Note: the PDK is modified. The flow below ran on ASAP7 with modified .lib files, in which the cells' delays, pin capacitances and power were randomly rescaled. The results are therefore not those of the original ASAP7. The other PDK files (.lef, .gds, wire RC) are unchanged.

[src/rtl/imem_loader.sv]
// Framed byte-stream loader that packs little-endian words into IMEM and holds the core until a good load.
// Optional IMEM_LOADER_TIMEOUT_EN: abort a stalled frame after TIMEOUT_CYC idle cycles.
module imem_loader #(
  parameter int addrW       = 16,
  parameter int TIMEOUT_CYC = 1000
) (
  input  logic             sysCLK,
  input  logic             sysRST,
  input  logic [7:0]       inByte,
  input  logic             inValid,
  output logic             inReady,
  output logic [addrW-1:0] imemWAddr,
  output logic [31:0]      imemWData,
  output logic             imemWEn,
  output logic             cpuHold,
  output logic             loadDone,
  output logic             loadErr
);

  typedef enum logic [2:0] {
    S_IDLE,
    S_LEN0,
    S_LEN1,
    S_DATA,
    S_CSUM,
    S_DONE
  } state_e;

  state_e           state_q, state_d;
  logic [15:0]      len_q, len_d;
  logic [15:0]      widx_q, widx_d;
  logic [1:0]       bidx_q, bidx_d;
  logic [31:0]      word_q, word_d;
  logic [7:0]       csum_q, csum_d;
  logic [addrW-1:0] waddr_q, waddr_d;
  logic [31:0]      wdata_q, wdata_d;
  logic             wen_q, wen_d;
  logic             hold_q, hold_d;
  logic             done_q, done_d;
  logic             err_q, err_d;
  logic             accept;
  logic             tmo_hit;
  logic [31:0]      word_nx;

  assign inReady   = (state_q != S_DONE);
  assign accept    = inValid & inReady;
  assign word_nx   = {inByte, word_q[31:8]};
  assign imemWAddr = waddr_q;
  assign imemWData = wdata_q;
  assign imemWEn   = wen_q;
  assign cpuHold   = hold_q;
  assign loadDone  = done_q;
  assign loadErr   = err_q;

`ifdef IMEM_LOADER_TIMEOUT_EN
  localparam int TW = $clog2(TIMEOUT_CYC + 1);
  logic [TW-1:0] tmo_q, tmo_d;

  always_comb begin
    tmo_d   = '0;
    tmo_hit = 1'b0;
    if (state_q inside {S_LEN0, S_LEN1, S_DATA, S_CSUM}) begin
      if (accept) begin
        tmo_d = '0;
      end else if (tmo_q == TW'(TIMEOUT_CYC - 1)) begin
        tmo_hit = 1'b1;
      end else begin
        tmo_d = tmo_q + 1'b1;
      end
    end
  end

  always_ff @(posedge sysCLK) begin
    if (sysRST) tmo_q <= '0;
    else        tmo_q <= tmo_d;
  end
`else
  logic unused_tmo;
  assign unused_tmo = |TIMEOUT_CYC;
  assign tmo_hit    = 1'b0;
`endif

  always_comb begin
    state_d = state_q;
    len_d   = len_q;
    widx_d  = widx_q;
    bidx_d  = bidx_q;
    word_d  = word_q;
    csum_d  = csum_q;
    waddr_d = waddr_q;
    wdata_d = wdata_q;
    wen_d   = 1'b0;
    hold_d  = hold_q;
    done_d  = 1'b0;
    err_d   = err_q;
    unique case (state_q)
      S_IDLE: begin
        if (accept && inByte == 8'hA5) begin
          state_d = S_LEN0;
          hold_d  = 1'b1;
          err_d   = 1'b0;
        end
      end
      S_LEN0: begin
        if (accept) begin
          len_d[7:0] = inByte;
          state_d    = S_LEN1;
        end
      end
      S_LEN1: begin
        if (accept) begin
          len_d[15:8] = inByte;
          widx_d      = '0;
          bidx_d      = '0;
          csum_d      = '0;
          state_d     = ({inByte, len_q[7:0]} == 16'd0) ? S_CSUM : S_DATA;
        end
      end
      S_DATA: begin
        if (accept) begin
          word_d = word_nx;
          csum_d = csum_q ^ inByte;
          bidx_d = bidx_q + 2'd1;
          // last byte of a word: strobe it out next cycle while the stream continues
          if (bidx_q == 2'd3) begin
            wen_d   = 1'b1;
            wdata_d = word_nx;
            waddr_d = widx_q[addrW-1:0];
            widx_d  = widx_q + 16'd1;
            if (widx_q == len_q - 16'd1) state_d = S_CSUM;
          end
        end
      end
      S_CSUM: begin
        if (accept) begin
          if (inByte == csum_q) begin
            state_d = S_DONE;
            done_d  = 1'b1;
            hold_d  = 1'b0;
          end else begin
            state_d = S_IDLE;
            err_d   = 1'b1;
          end
        end
      end
      S_DONE: state_d = S_IDLE;
      default: state_d = S_IDLE;
    endcase
    if (tmo_hit) begin
      state_d = S_IDLE;
      err_d   = 1'b1;
    end
  end

  always_ff @(posedge sysCLK) begin
    if (sysRST) begin
      state_q <= S_IDLE;
      len_q   <= '0;
      widx_q  <= '0;
      bidx_q  <= '0;
      word_q  <= '0;
      csum_q  <= '0;
      waddr_q <= '0;
      wdata_q <= '0;
      wen_q   <= 1'b0;
      hold_q  <= 1'b1;
      done_q  <= 1'b0;
      err_q   <= 1'b0;
    end else begin
      state_q <= state_d;
      len_q   <= len_d;
      widx_q  <= widx_d;
      bidx_q  <= bidx_d;
      word_q  <= word_d;
      csum_q  <= csum_d;
      waddr_q <= waddr_d;
      wdata_q <= wdata_d;
      wen_q   <= wen_d;
      hold_q  <= hold_d;
      done_q  <= done_d;
      err_q   <= err_d;
    end
  end

endmodule

[config.mk]
export PLATFORM = asap7
export DESIGN_NAME = imem_loader
export DESIGN_NICKNAME = d
export VERILOG_FILES = /design/src/rtl/imem_loader.sv
export SDC_FILE = /design/constraint.sdc
export NUM_CORES = 1
export LEC_CHECK = 0
export BUFFER_PORTS_ARGS = -buffer_cell BUFx2_ASAP7_75t_R
export CAP_MARGIN = 20
export CORE_MARGIN = 1
export CORE_UTILIZATION = 30
export CORNER = TC
export DETAILED_ROUTE_END_ITERATION = 16
export GPL_TIMING_DRIVEN = 0
export PLACE_DENSITY_LB_ADDON = 0.08
export SYNTH_ARGS = -nofsm -noshare
export SYNTH_HDL_FRONTEND = slang
export SYNTH_SLANG_ARGS = --single-unit
export TC_NLDM_LIB_FILES = /design/modified/asap7sc7p5t_AO_RVT_TT_nldm_211120.lib /design/modified/asap7sc7p5t_INVBUF_RVT_TT_nldm_220122.lib /design/modified/asap7sc7p5t_OA_RVT_TT_nldm_211120.lib /design/modified/asap7sc7p5t_SIMPLE_RVT_TT_nldm_211120.lib /design/modified/asap7sc7p5t_SEQ_RVT_TT_nldm_220123.lib
export TNS_END_PERCENT = 10
[constraint.sdc]
# times in ps, capacitances in fF
create_clock -name sysCLK -period 628 [get_ports sysCLK]
set_input_delay 62.8 -clock sysCLK [delete_from_list [all_inputs] [get_ports sysCLK]]
set_output_delay 62.8 -clock sysCLK [all_outputs]
set_load 1 [all_outputs]
[asap7_excerpts/config.mk]
# Some lines of asap7/config.mk
# The design's config.mk overrides what is set with ?=.
export DONT_USE_CELLS          = *x1p*_ASAP7* *xp*_ASAP7*
export DONT_USE_CELLS          += SDF* ICG*
export PLACE_DENSITY ?= 0.60
export MIN_ROUTING_LAYER       ?= M2
export MIN_CLK_ROUTING_LAYER   ?= M4
export MAX_ROUTING_LAYER       ?= M7
[asap7_excerpts/tech.lef]
# Some lines of asap7/lef/asap7_tech_1x_201209.lef
LAYER M2
  TYPE ROUTING ;
  DIRECTION HORIZONTAL ;
  WIDTH 0.018 ;
  PITCH 0.045 0.036 ;
END M2
LAYER M3
  TYPE ROUTING ;
  DIRECTION VERTICAL ;
  PITCH 0.036 ;
  WIDTH 0.018 ;
END M3
LAYER M4
  TYPE ROUTING ;
  DIRECTION HORIZONTAL ;
  PITCH 0.048 ;
  WIDTH 0.024 ;
END M4
LAYER M5
  TYPE ROUTING ;
  DIRECTION VERTICAL ;
  PITCH 0.048 ;
  WIDTH 0.024 ;
END M5
LAYER M6
  TYPE ROUTING ;
  DIRECTION HORIZONTAL ;
  PITCH 0.064 ;
  WIDTH 0.032 ;
END M6
LAYER M7
  TYPE ROUTING ;
  DIRECTION VERTICAL ;
  PITCH 0.064 ;
  WIDTH 0.032 ;
  TYPE ROUTING ;
  DIRECTION VERTICAL ;
END M7
# Some lines of asap7/lef/asap7sc7p5t_28_R_1x_220121a.lef
SITE asap7sc7p5t
  CLASS CORE ;
  SIZE 0.054 BY 0.270 ;
END asap7sc7p5t
[asap7_excerpts/setRC.tcl]
# Some lines of asap7/setRC.tcl
# Resistance in kohm and capacitance in fF, per um of wire. Final timing uses extracted values instead.
set_layer_rc -layer M2 -resistance 4.62311E-02 -capacitance 1.84542E-01
set_layer_rc -layer M3 -resistance 3.63251E-02 -capacitance 1.53955E-01
set_layer_rc -layer M4 -resistance 2.03083E-02 -capacitance 1.89434E-01
set_layer_rc -layer M5 -resistance 1.93005E-02 -capacitance 1.71593E-01
set_layer_rc -layer M6 -resistance 1.18619E-02 -capacitance 1.76146E-01
set_layer_rc -layer M7 -resistance 1.25311E-02 -capacitance 1.47030E-01
set_wire_rc -signal -resistance 3.23151E-02 -capacitance 1.73323E-01
set_wire_rc -clock -resistance 5.13971E-02 -capacitance 1.44549E-01
[asap7_excerpts/modified/cells.lib]
/* modified .lib (not the original values) */
/* Excerpt of the modified library that the flow read. It holds, for a selection of cell families,
   the type with the most total area after synthesis of the first run. It also covers part of the
   worst setup path after layout of the first run. Delay tables are given for some arcs of that
   path, cut to the rows and columns near its slews and loads. Of an arc's conditions, only those
   that set its delay on the path are kept. The other tables are samples, cut to their first index
   points. Units and nominal conditions, the same in each file, are given once. Everything else is
   left out. */
/* /design/modified/asap7sc7p5t_AO_RVT_TT_nldm_211120.lib (modified) */
library (asap7sc7p5t_AO_RVT_TT_nldm_211120) {
  delay_model : table_lookup;
  capacitive_load_unit (1,ff);
  leakage_power_unit : "1pW";
  time_unit : "1ps";
  voltage_unit : "1V";
  nom_voltage : 0.7;
  lu_table_template (delay_template_7x7_x1) {
    variable_1 : input_net_transition;
    variable_2 : total_output_net_capacitance;
  }
  cell (AO21x1_ASAP7_75t_R) {
    area : 0.08748;
    leakage_power () {
      value : 63.0932;
    }
    pin (Y) {
      direction : output;
      function : "(A1 * A2) + (B)";
      timing () {
        related_pin : "A1";
        timing_sense : positive_unate;
        timing_type : combinational;
        cell_rise (delay_template_7x7_x1) {
          index_1 ("5, 10, 20");
          index_2 ("0.72, 1.44, 2.88");
          values ( \
            "16.6602, 19.9302, 25.8721", \
            "17.7672, 21.0356, 26.9721", \
            "19.8007, 23.0725, 29.0211" \
          );
        }
      }
    }
    pin (A1) {
      direction : input;
      capacitance : 0.522663;
    }
    pin (A2) {
      direction : input;
      capacitance : 0.535819;
    }
    pin (B) {
      direction : input;
      capacitance : 0.536493;
    }
  }
}
/* /design/modified/asap7sc7p5t_INVBUF_RVT_TT_nldm_220122.lib (modified) */
library (asap7sc7p5t_INVBUF_RVT_TT_nldm_211120) {
  lu_table_template (delay_template_7x7_x1) {
    variable_1 : input_net_transition;
    variable_2 : total_output_net_capacitance;
  }
  cell (BUFx2_ASAP7_75t_R) {
    area : 0.0729;
    leakage_power () {
      value : 106.412;
    }
    pin (Y) {
      direction : output;
      function : "A";
    }
    pin (A) {
      direction : input;
      capacitance : 0.528936;
    }
  }
  cell (BUFx6f_ASAP7_75t_R) {
    area : 0.1458;
    pin (Y) {
      direction : output;
      function : "A";
      timing () {
        related_pin : "A";
        timing_sense : positive_unate;
        timing_type : combinational;
        cell_rise (delay_template_7x7_x1) {
          index_1 ("20, 40");
          index_2 ("5.76, 11.52, 23.04");
          values ( \
            "26.5586, 31.6477, 41.1751", \
            "32.6288, 37.7738, 47.3489" \
          );
        }
      }
    }
    pin (A) {
      direction : input;
      capacitance : 1.19084;
    }
  }
  cell (INVx1_ASAP7_75t_R) {
    area : 0.04374;
    leakage_power () {
      value : 26.091;
    }
    pin (Y) {
      direction : output;
      function : "!A";
      timing () {
        related_pin : "A";
        timing_sense : negative_unate;
        timing_type : combinational;
        cell_rise (delay_template_7x7_x1) {
          index_1 ("5, 10");
          index_2 ("0.72, 1.44");
          values ( \
            "10.9133, 15.5492", \
            "13.745, 18.3531" \
          );
        }
      }
    }
    pin (A) {
      direction : input;
      capacitance : 0.452547;
    }
  }
}
/* /design/modified/asap7sc7p5t_OA_RVT_TT_nldm_211120.lib (modified) */
library (asap7sc7p5t_OA_RVT_TT_nldm_211120) {
  lu_table_template (delay_template_7x7_x1) {
    variable_1 : input_net_transition;
    variable_2 : total_output_net_capacitance;
  }
  power_lut_template (power_template_7x7_x1) {
    variable_1 : input_transition_time;
    variable_2 : total_output_net_capacitance;
  }
  cell (OA211x2_ASAP7_75t_R) {
    area : 0.11664;
    leakage_power () {
      value : 77.6385;
    }
    pin (Y) {
      direction : output;
      function : "(A1 * B * C) + (A2 * B * C)";
      internal_power () {
        related_pin : "C";
        when : "(!A1 * A2 * B)";
        rise_power (power_template_7x7_x1) {
          index_1 ("5, 10");
          index_2 ("1.44, 2.88");
          values ( \
            "0.237186, 0.244977", \
            "0.234702, 0.242668" \
          );
        }
      }
    }
    pin (A1) {
      direction : input;
      capacitance : 0.497854;
    }
    pin (A2) {
      direction : input;
      capacitance : 0.527246;
    }
    pin (B) {
      direction : input;
      capacitance : 0.401688;
    }
    pin (C) {
      direction : input;
      capacitance : 0.412543;
    }
  }
  cell (OA21x2_ASAP7_75t_R) {
    area : 0.10206;
    pin (Y) {
      direction : output;
      function : "(A1 * B) + (A2 * B)";
      timing () {
        related_pin : "A2";
        timing_sense : positive_unate;
        timing_type : combinational;
        cell_rise (delay_template_7x7_x1) {
          index_1 ("40, 80, 160");
          index_2 ("1.44, 2.88");
          values ( \
            "45.3823, 50.982", \
            "55.9076, 61.55", \
            "70.0275, 75.9837" \
          );
        }
      }
    }
    pin (A1) {
      direction : input;
      capacitance : 0.565778;
    }
    pin (A2) {
      direction : input;
      capacitance : 0.596589;
    }
    pin (B) {
      direction : input;
      capacitance : 0.584107;
    }
  }
}
/* /design/modified/asap7sc7p5t_SIMPLE_RVT_TT_nldm_211120.lib (modified) */
library (asap7sc7p5t_SIMPLE_RVT_TT_nldm_211120) {
  lu_table_template (delay_template_7x7_x1) {
    variable_1 : input_net_transition;
    variable_2 : total_output_net_capacitance;
  }
  power_lut_template (power_template_7x7_x1) {
    variable_1 : input_transition_time;
    variable_2 : total_output_net_capacitance;
  }
  cell (AND3x1_ASAP7_75t_R) {
    area : 0.08748;
    leakage_power () {
      value : 81.6156;
    }
    pin (Y) {
      direction : output;
      function : "(A * B * C)";
      timing () {
        related_pin : "C";
        timing_sense : positive_unate;
        timing_type : combinational;
        cell_rise (delay_template_7x7_x1) {
          index_1 ("20, 40");
          index_2 ("1.44, 2.88, 5.76");
          values ( \
            "32.1498, 39.1109, 51.8635", \
            "35.3827, 42.4484, 55.2627" \
          );
        }
      }
    }
    pin (A) {
      direction : input;
      capacitance : 0.424624;
    }
    pin (B) {
      direction : input;
      capacitance : 0.398171;
    }
    pin (C) {
      direction : input;
      capacitance : 0.397649;
    }
  }
  cell (NAND2x1_ASAP7_75t_R) {
    area : 0.08748;
    leakage_power () {
      value : 52.0042;
    }
    pin (Y) {
      direction : output;
      function : "(!A) + (!B)";
      timing () {
        related_pin : "A";
        timing_sense : negative_unate;
        timing_type : combinational;
        cell_rise (delay_template_7x7_x1) {
          index_1 ("5, 10, 20");
          index_2 ("0.72, 1.44");
          values ( \
            "12.8676, 16.5432", \
            "14.9947, 18.791", \
            "19.5309, 23.2556" \
          );
        }
      }
      internal_power () {
        related_pin : "B";
        rise_power (power_template_7x7_x1) {
          index_1 ("5, 10, 20");
          index_2 ("0.72, 1.44");
          values ( \
            "0.217162, 0.225801", \
            "0.208619, 0.215387", \
            "0.200168, 0.205317" \
          );
        }
      }
    }
    pin (A) {
      direction : input;
      capacitance : 1.01989;
    }
    pin (B) {
      direction : input;
      capacitance : 1.02004;
    }
  }
  cell (NOR2x1_ASAP7_75t_R) {
    area : 0.08748;
    leakage_power () {
      value : 70.574;
    }
    pin (Y) {
      direction : output;
      function : "(!A * !B)";
      timing () {
        related_pin : "A";
        timing_sense : negative_unate;
        timing_type : combinational;
        cell_rise (delay_template_7x7_x1) {
          index_1 ("5, 10, 20");
          index_2 ("0.72, 1.44");
          values ( \
            "9.11622, 11.872", \
            "10.5931, 13.3707", \
            "12.938, 16.0287" \
          );
        }
      }
    }
    pin (A) {
      direction : input;
      capacitance : 0.821115;
    }
    pin (B) {
      direction : input;
      capacitance : 0.834088;
    }
  }
  cell (OR3x1_ASAP7_75t_R) {
    area : 0.08748;
    leakage_power () {
      value : 73.102;
    }
    pin (Y) {
      direction : output;
      function : "(A) + (B) + (C)";
    }
    pin (A) {
      direction : input;
      capacitance : 0.597424;
    }
    pin (B) {
      direction : input;
      capacitance : 0.558593;
    }
    pin (C) {
      direction : input;
      capacitance : 0.558881;
    }
  }
  cell (OR5x1_ASAP7_75t_R) {
    area : 0.11664;
    pin (Y) {
      direction : output;
      function : "(A) + (B) + (C) + (D) + (E)";
      timing () {
        related_pin : "D";
        timing_sense : positive_unate;
        timing_type : combinational;
        cell_fall (delay_template_7x7_x1) {
          index_1 ("5, 10, 20, 40");
          index_2 ("0.72, 1.44, 2.88");
          values ( \
            "57.6511, 63.4828, 72.8791", \
            "59.1154, 64.9768, 74.3343", \
            "61.7224, 67.5607, 76.9504", \
            "66.301, 72.1563, 81.5185" \
          );
        }
      }
    }
    pin (A) {
      direction : input;
      capacitance : 0.521828;
    }
    pin (B) {
      direction : input;
      capacitance : 0.474364;
    }
    pin (C) {
      direction : input;
      capacitance : 0.472686;
    }
    pin (D) {
      direction : input;
      capacitance : 0.473322;
    }
    pin (E) {
      direction : input;
      capacitance : 0.511003;
    }
  }
  cell (XNOR2x2_ASAP7_75t_R) {
    area : 0.16038;
    leakage_power () {
      value : 115.903;
    }
    pin (Y) {
      direction : output;
      function : "(A * B) + (!A * !B)";
      timing () {
        related_pin : "A";
        timing_sense : negative_unate;
        timing_type : combinational;
        when : "!B";
        cell_fall (delay_template_7x7_x1) {
          index_1 ("40, 80, 160");
          index_2 ("1.44, 2.88");
          values ( \
            "36.7203, 39.7977", \
            "42.2664, 45.3322", \
            "50.0329, 53.1075" \
          );
        }
      }
    }
    pin (A) {
      direction : input;
      capacitance : 0.797577;
    }
    pin (B) {
      direction : input;
      capacitance : 0.771085;
    }
  }
}
/* /design/modified/asap7sc7p5t_SEQ_RVT_TT_nldm_220123.lib (modified) */
library (asap7sc7p5t_SEQ_RVT_TT_nldm_220123) {
  lu_table_template (delay_template_7x7) {
    variable_1 : input_net_transition;
    variable_2 : total_output_net_capacitance;
  }
  power_lut_template (passive_power_template_7x1) {
    variable_1 : input_transition_time;
  }
  cell (DFFHQNx1_ASAP7_75t_R) {
    area : 0.2916;
    leakage_power () {
      value : 130.95;
    }
    pin (QN) {
      direction : output;
      function : "IQN";
      timing () {
        related_pin : "CLK";
        timing_sense : non_unate;
        timing_type : rising_edge;
        cell_rise (delay_template_7x7) {
          index_1 ("10, 20");
          index_2 ("2.88, 5.76");
          values ( \
            "54.6707, 66.5129", \
            "57.5711, 69.4142" \
          );
        }
      }
    }
    pin (CLK) {
      direction : input;
      capacitance : 0.436757;
      internal_power () {
        when : "(!D * !QN)";
        fall_power (passive_power_template_7x1) {
          index_1 ("5, 10, 20");
          values ( \
            "1.00995, 1.00391, 0.993531" \
          );
        }
      }
    }
    pin (D) {
      direction : input;
      capacitance : 0.514116;
    }
    ff (IQN,IQNN) {
      clocked_on : "CLK";
      next_state : "!D";
    }
  }
}
(results with the modified .lib)
# Word level (Yosys, flattened, before mapping)
# Index checks and enable logic that the tools add are counted.
[op_classes]
reduce_logical = 16
n_bitwise = 5
muxes = 30
n_addsub = 3
eq_ne = 18
[ops]
columns = ["operator", "n"]
rows = [
  ["16-bit two-way mux", 3],
  ["16-bit case mux with 2 select lines", 1],
  ["3-bit two-way mux", 9],
  ["2-bit inequality test, second input constant", 9],
  ["16-bit by 1-bit adder with 16-bit output, second input constant", 1],
  ["16-bit equality test", 1],
  ["16-bit logical NOT", 1],
  ["8-bit two-way mux", 2],
  ["8-bit case mux with 2 select lines", 1],
  ["16-bit by 1-bit subtractor with 16-bit output, second input constant", 1],
  ["3-bit case mux with 5 select lines", 1],
  ["4-bit AND reduction", 3],
  ["8-bit equality test", 1],
  ["8-bit equality test, second input constant", 1],
  ["1-bit two-way mux", 8],
  ["8-bit bitwise XOR", 1],
  ["7-bit AND reduction", 1],
  ["3-bit by 2-bit equality test with 1-bit output, second input constant", 2],
  ["2-bit AND reduction", 3],
  ["3-bit AND reduction", 2],
  ["3-bit OR reduction", 2],
  ["2-bit two-way mux", 2],
  ["1-bit case mux with 2 select lines", 2],
  ["2-bit case mux with 2 select lines", 1],
  ["other kinds (10)", 13],
]
[word_totals]
ff_bits = 129
output_inout_bits = 53
inputBits = 11

# Longest topological paths before layout
# Gate-level depths: netlist of the first run.
[depth]
depth_word = 6
depth_mapped = 10
depth_no_buf = 7

# Worst setup path before layout of the first run
# Ideal clock, no wire load.
[synth_path]
kind = "register to register"
from = "register len_q[1]"
to = "register state_q[2]"
path_stages_with_launch = 9
t_arrival_ps = 374.8
setup_slack_ps = 234.9
setup_ps = 18.3
n_path_buf = 1
path_cell_list = "DFFHQNx1 AND4x1 BUFx6f AND3x1 XNOR2x2 OR4x1 OR5x1 OAI21x1 OA21x2"
[synth_via]
elab_chain_cells = 4
[synth_rtl]
columns = ["item", "line_no", "rtl"]
rows = [
  ["start: declaration", "30", "logic [15:0] len_q, len_d;"],
  ["start signal: assignment", "171", "len_q <= len_d;"],
  ["16-bit by 1-bit subtractor with 16-bit output / 16-bit logical NOT (equally long branches)", "130, 116", ""],
  ["16-bit equality test / 3-bit two-way mux (equally long branches)", "130, 116", ""],
  ["2-bit inequality test (no line) / 3-bit two-way mux (equally long branches)", "-", ""],
  ["7-bit AND reduction (no line) / 3-bit case mux with 5 select lines (equally long branches)", "-", ""],
  ["end signal: assignment", "170", "state_q <= state_d;"],
  ["end: declaration", "29", "state_e state_q, state_d;"],
]
# Parallel ways exist; a longest one is shown, timed or not. The select of a mux whose other input is x is not followed.
# A chain may end at the register's enable or synchronous reset.

# Final worst setup path of the first run
# Same ends and word-level chain as after synthesis.

# The excerpt's cells in the synthesized netlist of the first run
[synth_cells_by_type]
columns = ["lib_cell", "n", "area_um2"]
rows = [
  ["DFFHQNx1", 121, 35.284],
  ["OA211x2", 91, 10.614],
  ["NAND2x1", 95, 8.311],
  ["BUFx2", 49, 3.572],
  ["INVx1", 71, 3.106],
  ["XNOR2x2", 19, 3.047],
  ["AND3x1", 26, 2.274],
  ["OA21x2", 18, 1.837],
  ["OR3x1", 18, 1.575],
  ["NOR2x1", 15, 1.312],
  ["OR5x1", 5, 0.583],
  ["AO21x1", 5, 0.437],
  ["BUFx6f", 2, 0.292],
  ["other types (21)", 85, 10.264],
  ["total", 620, 82.508],
]

# Worst setup path after layout of the first run, arc by arc
# With extracted wires. A load is pins plus wire; the timer also models wire resistance, so a delay can differ from the table's value at that load.
[layout_launch]
kind = "register to register"
launch_clk_at_ps = 101.5
[layout_arcs]
columns = ["lib_cell", "pins", "edge_in_out", "wire_delay_in_ps", "in_slew_ps", "output_load_fF", "arc_delay_ps", "t_out_ps"]
rows = [
  ["DFFHQNx1", "CLK -> QN", "rise -> rise", 0.0, 17.0, 5.06, 65.5, 167.0],
  ["AND4x1", "B -> Y", "rise -> rise", 0.2, 50.7, 1.22, 43.5, 210.6],
  ["BUFx6f", "A -> Y", "rise -> rise", 0.1, 21.1, 8.61, 28.8, 239.5],
  ["AND3x1", "C -> Y", "rise -> rise", 1.3, 21.9, 3.57, 42.3, 283.1],
  ["XNOR2x2", "A -> Y", "rise -> fall", 0.3, 41.6, 0.62, 35.2, 318.5],
  ["OR4x1", "C -> Y", "fall -> fall", 0.0, 7.9, 0.68, 46.9, 365.5],
  ["OR5x1", "D -> Y", "fall -> fall", 0.0, 17.4, 2.14, 71.2, 436.7],
  ["OAI21x1", "B -> Y", "fall -> rise", 0.6, 35.3, 3.04, 30.6, 467.9],
  ["OA21x2", "A2 -> Y", "rise -> rise", 0.3, 50.8, 0.57, 44.9, 513.1],
]
[layout_capture]
t_arrival_ps = 513.1
required_time_ps = 715.7
setup_slack_ps = 202.6

(results with the modified .lib)
==> results of run 1 <==
per-layer routing:
metal | share of wire (%) | track usage [%]
M2 | 47 | 16.5
M4 | 6.1 | 2.19
M3 | 45 | 12.4
M5 | 1.6 | 1.42
M6 | 0 | 0
M7 | 0 | 0
cells in the mapped netlist:
library cell | count | area [µm²]
INVx2 | 1 | 0.0583
INVx1 | 71 | 3.11
AND3x2 | 1 | 0.102
AO21x1 | 5 | 0.437
NOR2x1 | 15 | 1.31
AOI22x1 | 1 | 0.146
OR5x1 | 5 | 0.583
BUFx6f | 2 | 0.292
OA21x2 | 18 | 1.84
AND5x1 | 4 | 0.467
OAI22x1 | 1 | 0.146
BUFx3 | 2 | 0.175
AND3x4 | 1 | 0.204
AOI221x1 | 2 | 0.408
BUFx2 | 49 | 3.57
XNOR2x2 | 19 | 3.05
NAND3x1 | 3 | 0.481
AND4x1 | 7 | 0.714
AO221x1 | 2 | 0.292
OR3x1 | 18 | 1.57
NAND2x1 | 95 | 8.31
OAI21x1 | 5 | 0.583
AO22x1 | 1 | 0.131
AND3x1 | 26 | 2.27
AO32x1 | 2 | 0.233
AND2x2 | 12 | 1.05
OR4x1 | 8 | 0.816
AOI21x1 | 3 | 0.350
OA211x2 | 91 | 10.6
AO211x2 | 1 | 0.233
XOR2x2 | 16 | 2.57
DFFHQNx1 | 121 | 35.3
OA22x2 | 1 | 0.146
OR2x2 | 11 | 0.962
report_power, final:
group          switching, mW  internal [mW]
Clock                  0.101          0.223
Combinational         0.0848          0.158
Sequential            0.0119          0.440
Total                  0.197          0.822
cell families (layout without fill, tap and decap cells):
kind of cell | count (synthesis) | after routing
AND/OR/NAND/NOR | 206 | 206
AO/OA/AOI/OAI | 133 | 133
buffers and inverters | 125 | 217
XOR/XNOR | 35 | 35
flip-flops | 121 | 121
worst register-to-register path, stage delays in order, from the launching register on:
cell and delay, ps:
DFFHQNx1 66, AND4x1 44, BUFx6f 29, AND3x1 44, XNOR2x2 35, OR4x1 47, OR5x1 71, OAI21x1 31
OA21x2 45
worst paths after layout:
path	from	endpoint	cells past startpoint
worst max-delay path	len_q[1]$_SDFFE_PP0P_	state_q[2]$_SDFFE_PP0P_	8
worst min-delay path	sysRST	widx_q[14]$_SDFFE_PP0P_	3
worst max register to register	len_q[1]$_SDFFE_PP0P_	state_q[2]$_SDFFE_PP0P_	8
worst min register to register	loadErr$_SDFFE_PP0P_	loadErr$_SDFFE_PP0P_	2
layout make-up:
class | count | area (µm²) | area share, %
multi-input combinational | 374 | 40.0 | 41.8
timing repair buffer | 60 | 4.37 | 4.57
sequential | 121 | 35.3 | 36.9
buffer | 53 | 4.04 | 4.22
clock buffer | 17 | 3.37 | 3.52
inverter | 72 | 3.16 | 3.31
tap | 122 | 3.56 | 3.72
clock inverter | 15 | 1.91 | 2.00
per-stage QoR:
| stage | hold slack [ps] | std cells | util, % | setup slack (ps) | area [µm²] |
|---|---|---|---|---|---|
| final | 12.6 | 834 | 35.2 | 203 | 95.7 |
| after CTS | 8.94 | 834 | 35.2 | 205 | 95.7 |
| after floorplan | 60.6 | 620 | - | 235 | 82.5 |
| after global placement | 66.9 | 801 | 33.2 | 186 | 90.4 |
| after detailed placement | 67.6 | 801 | 33.2 | 182 | 90.4 |
| after global routing | 8.89 | 834 | 35.2 | 190 | 95.7 |
state kept, by name, indices dropped and copies added (netlist names):
signal / flops
len_q: 16
imemWAddr: 16
word_q: 24
cpuHold: 1
imemWData: 32
bidx_q: 2
csum_q: 8
widx_q: 16
loadDone: 1
loadErr: 1
imemWEn: 1
state_q: 3
==> out/metrics.yaml, run 1 <==
status: "completed"
ys_ff_latch: 121
cap_violations: 0
cts_tree: "done"
wl_m2_um: 883
numCtsBuffers: 17
crit_path_max_fanout: 10
overflow: 0
grtUsageTotal_pct: 6.65
synth_comb_area_leader: "simple AND/OR/NAND/NOR gates"
drtIter0Drc: 147
period_share_pct: 67.7
cts.htree.levels: 4
cp_num_buf_inv: 1
cpPeakStageDelay_ps: 71
ant_nets: 0
clock_latency_ps: 103
tightest_slew_ps: 99.8
worst_clock_skew_ps: 6.95
via_per_inst: 6.81
critPathTopFamily: "simple AND/OR/NAND/NOR gates"
dr.pass1.iters: 3
clk_pin_slew_ps: 18
wl_per_cell_um: 2.26
grt_pass1_wl_um: 2820
cts_hold_buffers: 1
synth_compound_area_share_pct: 18.9
grt_max_degree: 17
vias: 5676
syn_area_per_cell_um2: 0.133
path_class: "reg2reg"
p_per_area_nw_per_um2: 10600
final_net_count: 710
start_util_pct: 30.3
final_cell_mix: "DFFHQNx1 (121), BUFx2 (109), NAND2x1 (95)"
syn_to_final_growth_pct: 16.0
io_pins: 64
hold_viol_final: 0
max_freq_mhz: 2350
maxSlewViolCount: 0
mostFrequentLayoutCell: "DFFHQNx1"
port_buffers: 59
synthSimpleGateAreaFrac_pct: 22.8
setup_viol: 0
dr_wl_m4_um: 115
critPathSlowestCell: "OR5x1"
num_rows: 61
dieWidth_um: 18.6
rsz0062_at_grt: "false"
drc: 0
fill_cells: 1361
clock-root-buffer: "BUFx4"
ctsResizeCount: 0
ys_warn_count: 1
place_congestion: 0.536
p_total_mw: 1.02
grt_pass1_vias: 5176
wl_m3_um: 856
path_cells: "AND4x1, BUFx6f, AND3x1, XNOR2x2, OR4x1, OR5x1, OAI21x1, OA21x2"
worstPathRequired_ps: 716
ir_drop_mv: 2.74
hold_path_class: "in2reg"
critPathCaptureType: "flop"
fin_crit_ps: 425
ys_types: 34
synth_xor_area_share_pct: 6.80
cts_num_sinks: 121
post_cts.repair.setup_buffers: 0
die_area_um2: 345
insertedDiodeCount: 0
cp-start-kind: "flop"
synth_seq_area_share_pct: 42.8
relSlewSlack_pct: 68.8
synth_fa_ha_area_share_pct: 0
dp_hpwl_um: 1380
die_h_um: 18.6
arrival_ps: 513
syn_nets: 631
clock_path_buffers: 2
routed_wl_um: 1890
core-area_um2: 272
r2r_setup_slack_ps: 203
p_leak_nw: 58.7
drive_gt1_share_pct: 44.5
syn_area_um2: 82.5
setup_tns_ps: 0
synth_cells: 620
No activity file was read; power rests on OpenSTA's default activity.
==> run 2: changes to the inputs <==
- clock period: 628 -> 350 ps (I/O delays scaled with it)
(results with the modified .lib)
==> out/metrics.yaml, run 2 (synthesis results as in run 1) <==
p_total_mw: 1.90  # +86%
hold_ws_ps: 5.76  # -6.83 ps
rsz0062_at_grt: "true"
drc: 0  # unchanged
p_per_area_nw_per_um2: 18800  # +77%
mostFrequentLayoutCell: "DFFHQNx1"
cp.depth: 8  # unchanged
critPathCaptureType: "flop"
drive_gt1_share_pct: 47.2  # +2.7 points
cts_num_sinks: 121  # unchanged
period_share_pct: 108  # +41 points
tightest_slew_ps: 99.6  # -0.183 ps
min_from: "inByte[4]"
violations: "negative setup slack"
fin_crit_ps: 379  # -46.1 ps
hold_path_depth: 2  # -1
dr.pass1.iters: 4  # +1
worst_clock_skew_ps: 7.27  # +0.318 ps
worstPathRequired_ps: 438  # -278 ps
p_leak_nw: 66.9  # +14%
die_h_um: 18.6  # unchanged
clock-root-buffer: "BUFx4"
finalInstanceArea_um2: 101  # +5.3%
dp_cells: 801  # unchanged
arrival_ps: 467  # -46 ps
internal-power_mw: 1.53  # +86%
path_cells: "AND4x1, BUFx6f, AND3x4, XNOR2x2, OR4x1, OR5x1, OAI21x1, OA21x2"
clock_path_buffers: 2  # unchanged
crit_path_max_fanout: 5  # -5
fin_ws_ps: -29.3  # -232 ps
wl_per_cell_um: 2.21  # -2.2%
grtUsageTotal_pct: 6.77  # +0.12 points
switching_share_pct: 19.5  # +0.18 points
insertedDiodeCount: 0  # unchanged
dieWidth_um: 18.6  # unchanged
critPathSlowestCell: "OR5x1"
io_pins: 64  # unchanged
cts.htree.levels: 4  # unchanged
cp_num_buf_inv: 1  # unchanged
dr_wl_m4_um: 103  # -10%
pre_cts_ws_ps: -73.3  # -256 ps
comb_power_share_pct: 25.9  # +2.0 points
seq_power_share_pct: 42.6  # -1.8 points
vias: 5709  # +0.58%
rr_startpoint: "len_q[0]$_SDFFE_PP0P_"
switchingPower_mw: 0.371  # +88%
place_area_um2: 90.5  # +0.16%
clock_latency_ps: 103  # about the same
r2r-end: "state_q[2]$_SDFFE_PP0P_"
ant_nets: 0  # unchanged
drtIter0Drc: 141  # -4.1%
setup_tns_ps: -159  # -159 ps
final_net_count: 739  # +4.1%
syn_to_final_growth_pct: 22.2
r2r_cells: 8  # unchanged
r2r_setup_slack_ps: -29  # -232 ps
start_util_pct: 30.3  # unchanged
max_freq_mhz: 2640  # +12%
cts_tree: "done"
via_per_inst: 6.62  # -2.8%
final_cell_mix: "DFFHQNx1 (120), BUFx2 (95), NAND2x1 (95)"
overflow: 0  # unchanged
critPathTopFamily: "simple AND/OR/NAND/NOR gates"
dp_hpwl_um: 1380  # +0.53%
setup_viol: 9  # +9
die_area_um2: 345  # unchanged
core-area_um2: 272  # unchanged
wl_m3_um: 878  # +2.6%
relSlewSlack_pct: 68.9  # about the same
clkPwrFrac_pct: 31.5  # -0.3 points
cap_violations: 0  # unchanged
clk_pin_slew_ps: 19  # about the same
finalNonFillerCells: 863  # +3.5%
num_rows: 61  # unchanged
numCtsBuffers: 17  # unchanged
hold_path_class: "in2reg"
status: "finished with violations"
cp-start-kind: "flop"
hold-path-endpoint: "len_q[4]$_SDFFE_PP0P_"
ir_drop_mv: 4.32  # +58%
cpPeakStageDelay_ps: 64  # -7 ps
grt_max_degree: 17  # unchanged
wl_m2_um: 888  # +0.57%
maxSlewViolCount: 0  # unchanged
routed_wl_um: 1910  # +1.2%
grt_pass1_wl_um: 2880  # +2.2%
grt_pass1_vias: 5234  # +1.1%
place_congestion: 0.526  # -1.9%
utilization_pct: 37.1  # +1.9 points
path_class: "reg2reg"
port_buffers: 59  # unchanged
largest_reg_flops: 32  # unchanged
hold_viol_final: 0  # unchanged
## run 2: cell types whose count changed in the layout (fill, tap and decap cells not counted), moves of 2 or more
cell	previous run	this run
AND2x4	0	2
BUFx12f	0	4
INVx2	3	1
BUFx4f	0	3
CKINVDCx6p67	2	4
AND2x2	12	10
BUFx6f	2	7
BUFx2	109	95
INVx4	3	0
BUFx3	2	33
CKINVDCx8	0	2
INVx3	1	4
## run 2: power by group through the flow
| stage | clock network [mW] | logic [mW] | registers (mW) |
|---|---|---|---|
| detailed placement | 0 | 0.438 | 0.840 |
| global placement | 0 | 0.438 | 0.840 |
| finish | 0.598 | 0.491 | 0.810 |
| CTS | 0.604 | 0.474 | 0.810 |
| floorplan | 0 | 0.399 | 0.836 |
| global route | 0.618 | 0.507 | 0.810 |
## run 2: timing repair
action                     CTS  global route
cloned                       1             0
setup buffers                9            18
setup endpoints to repair   66            72
hold buffers                 3             0
hold endpoints to repair     6             0
pin swaps                    7            14
gates resized for setup     27            17
## run 2: how the worst max path moves through the flow
stage,start,to,slack (ps)
after CTS,len_q[0]$_SDFFE_PP0P_,state_q[0]$_SDFFE_PP0P_,-31
after detailed placement,inByte[3],state_q[2]$_SDFFE_PP0P_,-73
after floorplan,len_q[1]$_SDFFE_PP0P_,state_q[2]$_SDFFE_PP0P_,-35
after global placement,inByte[3],state_q[2]$_SDFFE_PP0P_,-74
final,len_q[0]$_SDFFE_PP0P_,state_q[2]$_SDFFE_PP0P_,-29
after global routing,len_q[0]$_SDFFE_PP0P_,state_q[1]$_SDFFE_PP0P_,-39
## run 2: cell type report
cell class / instances / area (µm²)
inverter: 72 / 3.19
clock buffer: 17 / 3.37
tap: 122 / 3.56
timing repair buffer: 90 / 6.97
fill: 1362 / 171
clock inverter: 15 / 2.92
multi-input combinational: 374 / 40.3
buffer: 52 / 5.26
sequential: 121 / 35.3
## run 2: metal layers
layer | share of wire [%] | GRT usage (%)
M2 | 47 | 16.8
M6 | 0 | 0
M3 | 46 | 12.7
M7 | 0 | 0
M4 | 5.4 | 1.83
M5 | 2.0 | 1.85
==> run 3: changes to the inputs <==
--- a/config.mk
+++ b/config.mk
@@ -9,3 +9,5 @@
 export CAP_MARGIN = 20
-export CORE_MARGIN = 1
+export CELL_PAD_IN_SITES_DETAIL_PLACEMENT = 1
+export CELL_PAD_IN_SITES_GLOBAL_PLACEMENT = 2
+export CORE_MARGIN = 2
 export CORE_UTILIZATION = 30
--- a/constraint.sdc
+++ b/constraint.sdc
@@ -4,2 +4,2 @@
 set_output_delay 35 -clock sysCLK [all_outputs]
-set_load 1 [all_outputs]
+set_load 0.5 [all_outputs]
(results with the modified .lib)
==> out/metrics.yaml, run 3 (synthesis results as in run 1) <==
status: "finished with violations"
violations: "negative setup slack"
num_rows: 60  # -1.6%
path_class: "reg2reg"
cp-start-kind: "flop"
grt_pass1_wl_um: 3120  # +8.3%
max_freq_mhz: 2630  # -0.35%
worst_clock_skew_ps: 11.6  # +4.36 ps
die_area_um2: 424  # +23%
clock-root-buffer: "BUFx4"
largest_reg_flops: 32  # unchanged
crit_path_max_fanout: 5  # unchanged
grt_max_degree: 17  # unchanged
port_buffers: 59  # unchanged
routed_wl_um: 2060  # +7.8%
finalNonFillerCells: 861  # -0.23%
cpPeakStageDelay_ps: 65  # about the same
worstPathRequired_ps: 442  # +5 ps
overflow: 0  # unchanged
hold_ws_ps: 3.05  # -2.71 ps
clock_path_buffers: 2  # unchanged
pre_cts_ws_ps: -77.3  # -4.06 ps
clock_latency_ps: 108  # +4 ps
syn_to_final_growth_pct: 21.6
hold_viol_final: 0  # unchanged
period_share_pct: 109  # +0.38 points
critPathSlowestCell: "OR5x1"
dieWidth_um: 20.6  # +11%
cts.htree.levels: 4  # unchanged
fin_ws_ps: -30.7  # -1.34 ps
rsz0062_at_grt: "true"
setup_tns_ps: -116  # +42.4 ps
drtIter0Drc: 105  # -26%
dr.pass1.iters: 3  # -1
hold_path_class: "in2reg"
die_h_um: 20.6  # +11%
grtUsageTotal_pct: 5.88  # -0.89 points
maxSlewViolCount: 0  # unchanged
arrival_ps: 473  # +6 ps
wl_per_cell_um: 2.39  # +8.1%
mostFrequentLayoutCell: "DFFHQNx1"
final_cell_mix: "DFFHQNx1 (120), BUFx2 (96), NAND2x1 (95)"
io_pins: 64  # unchanged
fin_crit_ps: 381  # +1.34 ps
setup_viol: 6  # -3
p_leak_nw: 66.3  # -0.85%
drive_gt1_share_pct: 47.2  # unchanged
clk_pin_slew_ps: 19  # about the same
place_congestion: 0.533  # +1.4%
insertedDiodeCount: 0  # unchanged
grt_pass1_vias: 5510  # +5.3%
final_net_count: 739  # unchanged
numCtsBuffers: 17  # unchanged
dp_cells: 799  # -0.25%
ant_nets: 0  # unchanged
ir_drop_mv: 4.99  # +16%
relSlewSlack_pct: 66.6  # -2.3 points
dp_hpwl_um: 1500  # +8.5%
cts_num_sinks: 121  # unchanged
start_util_pct: 30.8  # +0.51 points
critPathCaptureType: "flop"
cap_violations: 0  # unchanged
path_cells: "AND4x1, BUFx6f, AND3x4, XNOR2x2, OR4x1, OR5x1, OAI21x1, OA21x2"
vias: 5764  # +0.96%
p_per_area_nw_per_um2: 19000  # +1.0%
tightest_slew_ps: 107  # +7.31 ps
via_per_inst: 6.69  # +1.2%
cts_tree: "done"
core-area_um2: 268  # -1.6%
drc: 0  # unchanged
run 3: per-stage QoR:
| step | utilization, % | total power [mW] | instance area, µm² |
|---|---|---|---|
| floorplan | - | 1.23 | 82.7 |
| global placement | 33.8 | 1.28 | 90.5 |
| detailed placement | 33.8 | 1.28 | 90.5 |
| CTS | 36.8 | 1.89 | 98.4 |
| global route | 37.5 | 1.95 | 100 |
| finish | 37.5 | 1.91 | 100 |
run 3: path summary, 6_finish.rpt:
check	startpoint	cells past startpoint	slack (ps)	to
max	len_q[3]$_SDFFE_PP0P_	8	-31	state_q[2]$_SDFFE_PP0P_
min	inByte[7]	2	3	imemWData[31]$_SDFFE_PP0P_
max reg2reg	len_q[3]$_SDFFE_PP0P_	8	-31	state_q[2]$_SDFFE_PP0P_
min reg2reg	loadErr$_SDFFE_PP0P_	2	68	loadErr$_SDFFE_PP0P_
run 3: per-layer routing:
metal | global-route usage (%) | wire length, µm
M7 | 0 | 0
M6 | 0 | 0
M5 | 1.39 | 39
M4 | 1.96 | 109
M3 | 11.3 | 957
M2 | 14.0 | 951
run 3: area by class of cell:
cell class	count	area, µm²
timing repair buffer	90	6.97
inverter	72	3.19
buffer	52	5.10
clock buffer	17	3.37
tap	120	3.50
sequential	121	35.3
clock inverter	15	2.65
fill	1598	167
multi-input combinational	374	40.3
run 3: critical path: cells and delay by family, from the launching register on:
| kind | cells | cell delay [ps] |
|---|---|---|
| buf+inv | 1 | 29 |
| flops | 1 | 49 |
| xor+xnor | 1 | 31 |
| compound gates | 2 | 67 |
| simple gates | 4 | 188 |
run 3: what timing repair did:
item / CTS / global route
pin swaps: 7 / 13
setup endpoints to repair: 69 / 68
setup buffers: 11 / 16
hold buffers: 3 / 0
hold endpoints to repair: 6 / 0
gates cloned: 1 / 0
gates resized for setup: 25 / 19
run 3: report_power, final:
part	switching, mW	internal, mW	total (mW)	leakage (nW)
combinational	0.161	0.339	0.500	46.1
sequential	0.0205	0.789	0.809	15.1
clock	0.193	0.407	0.600	5.05
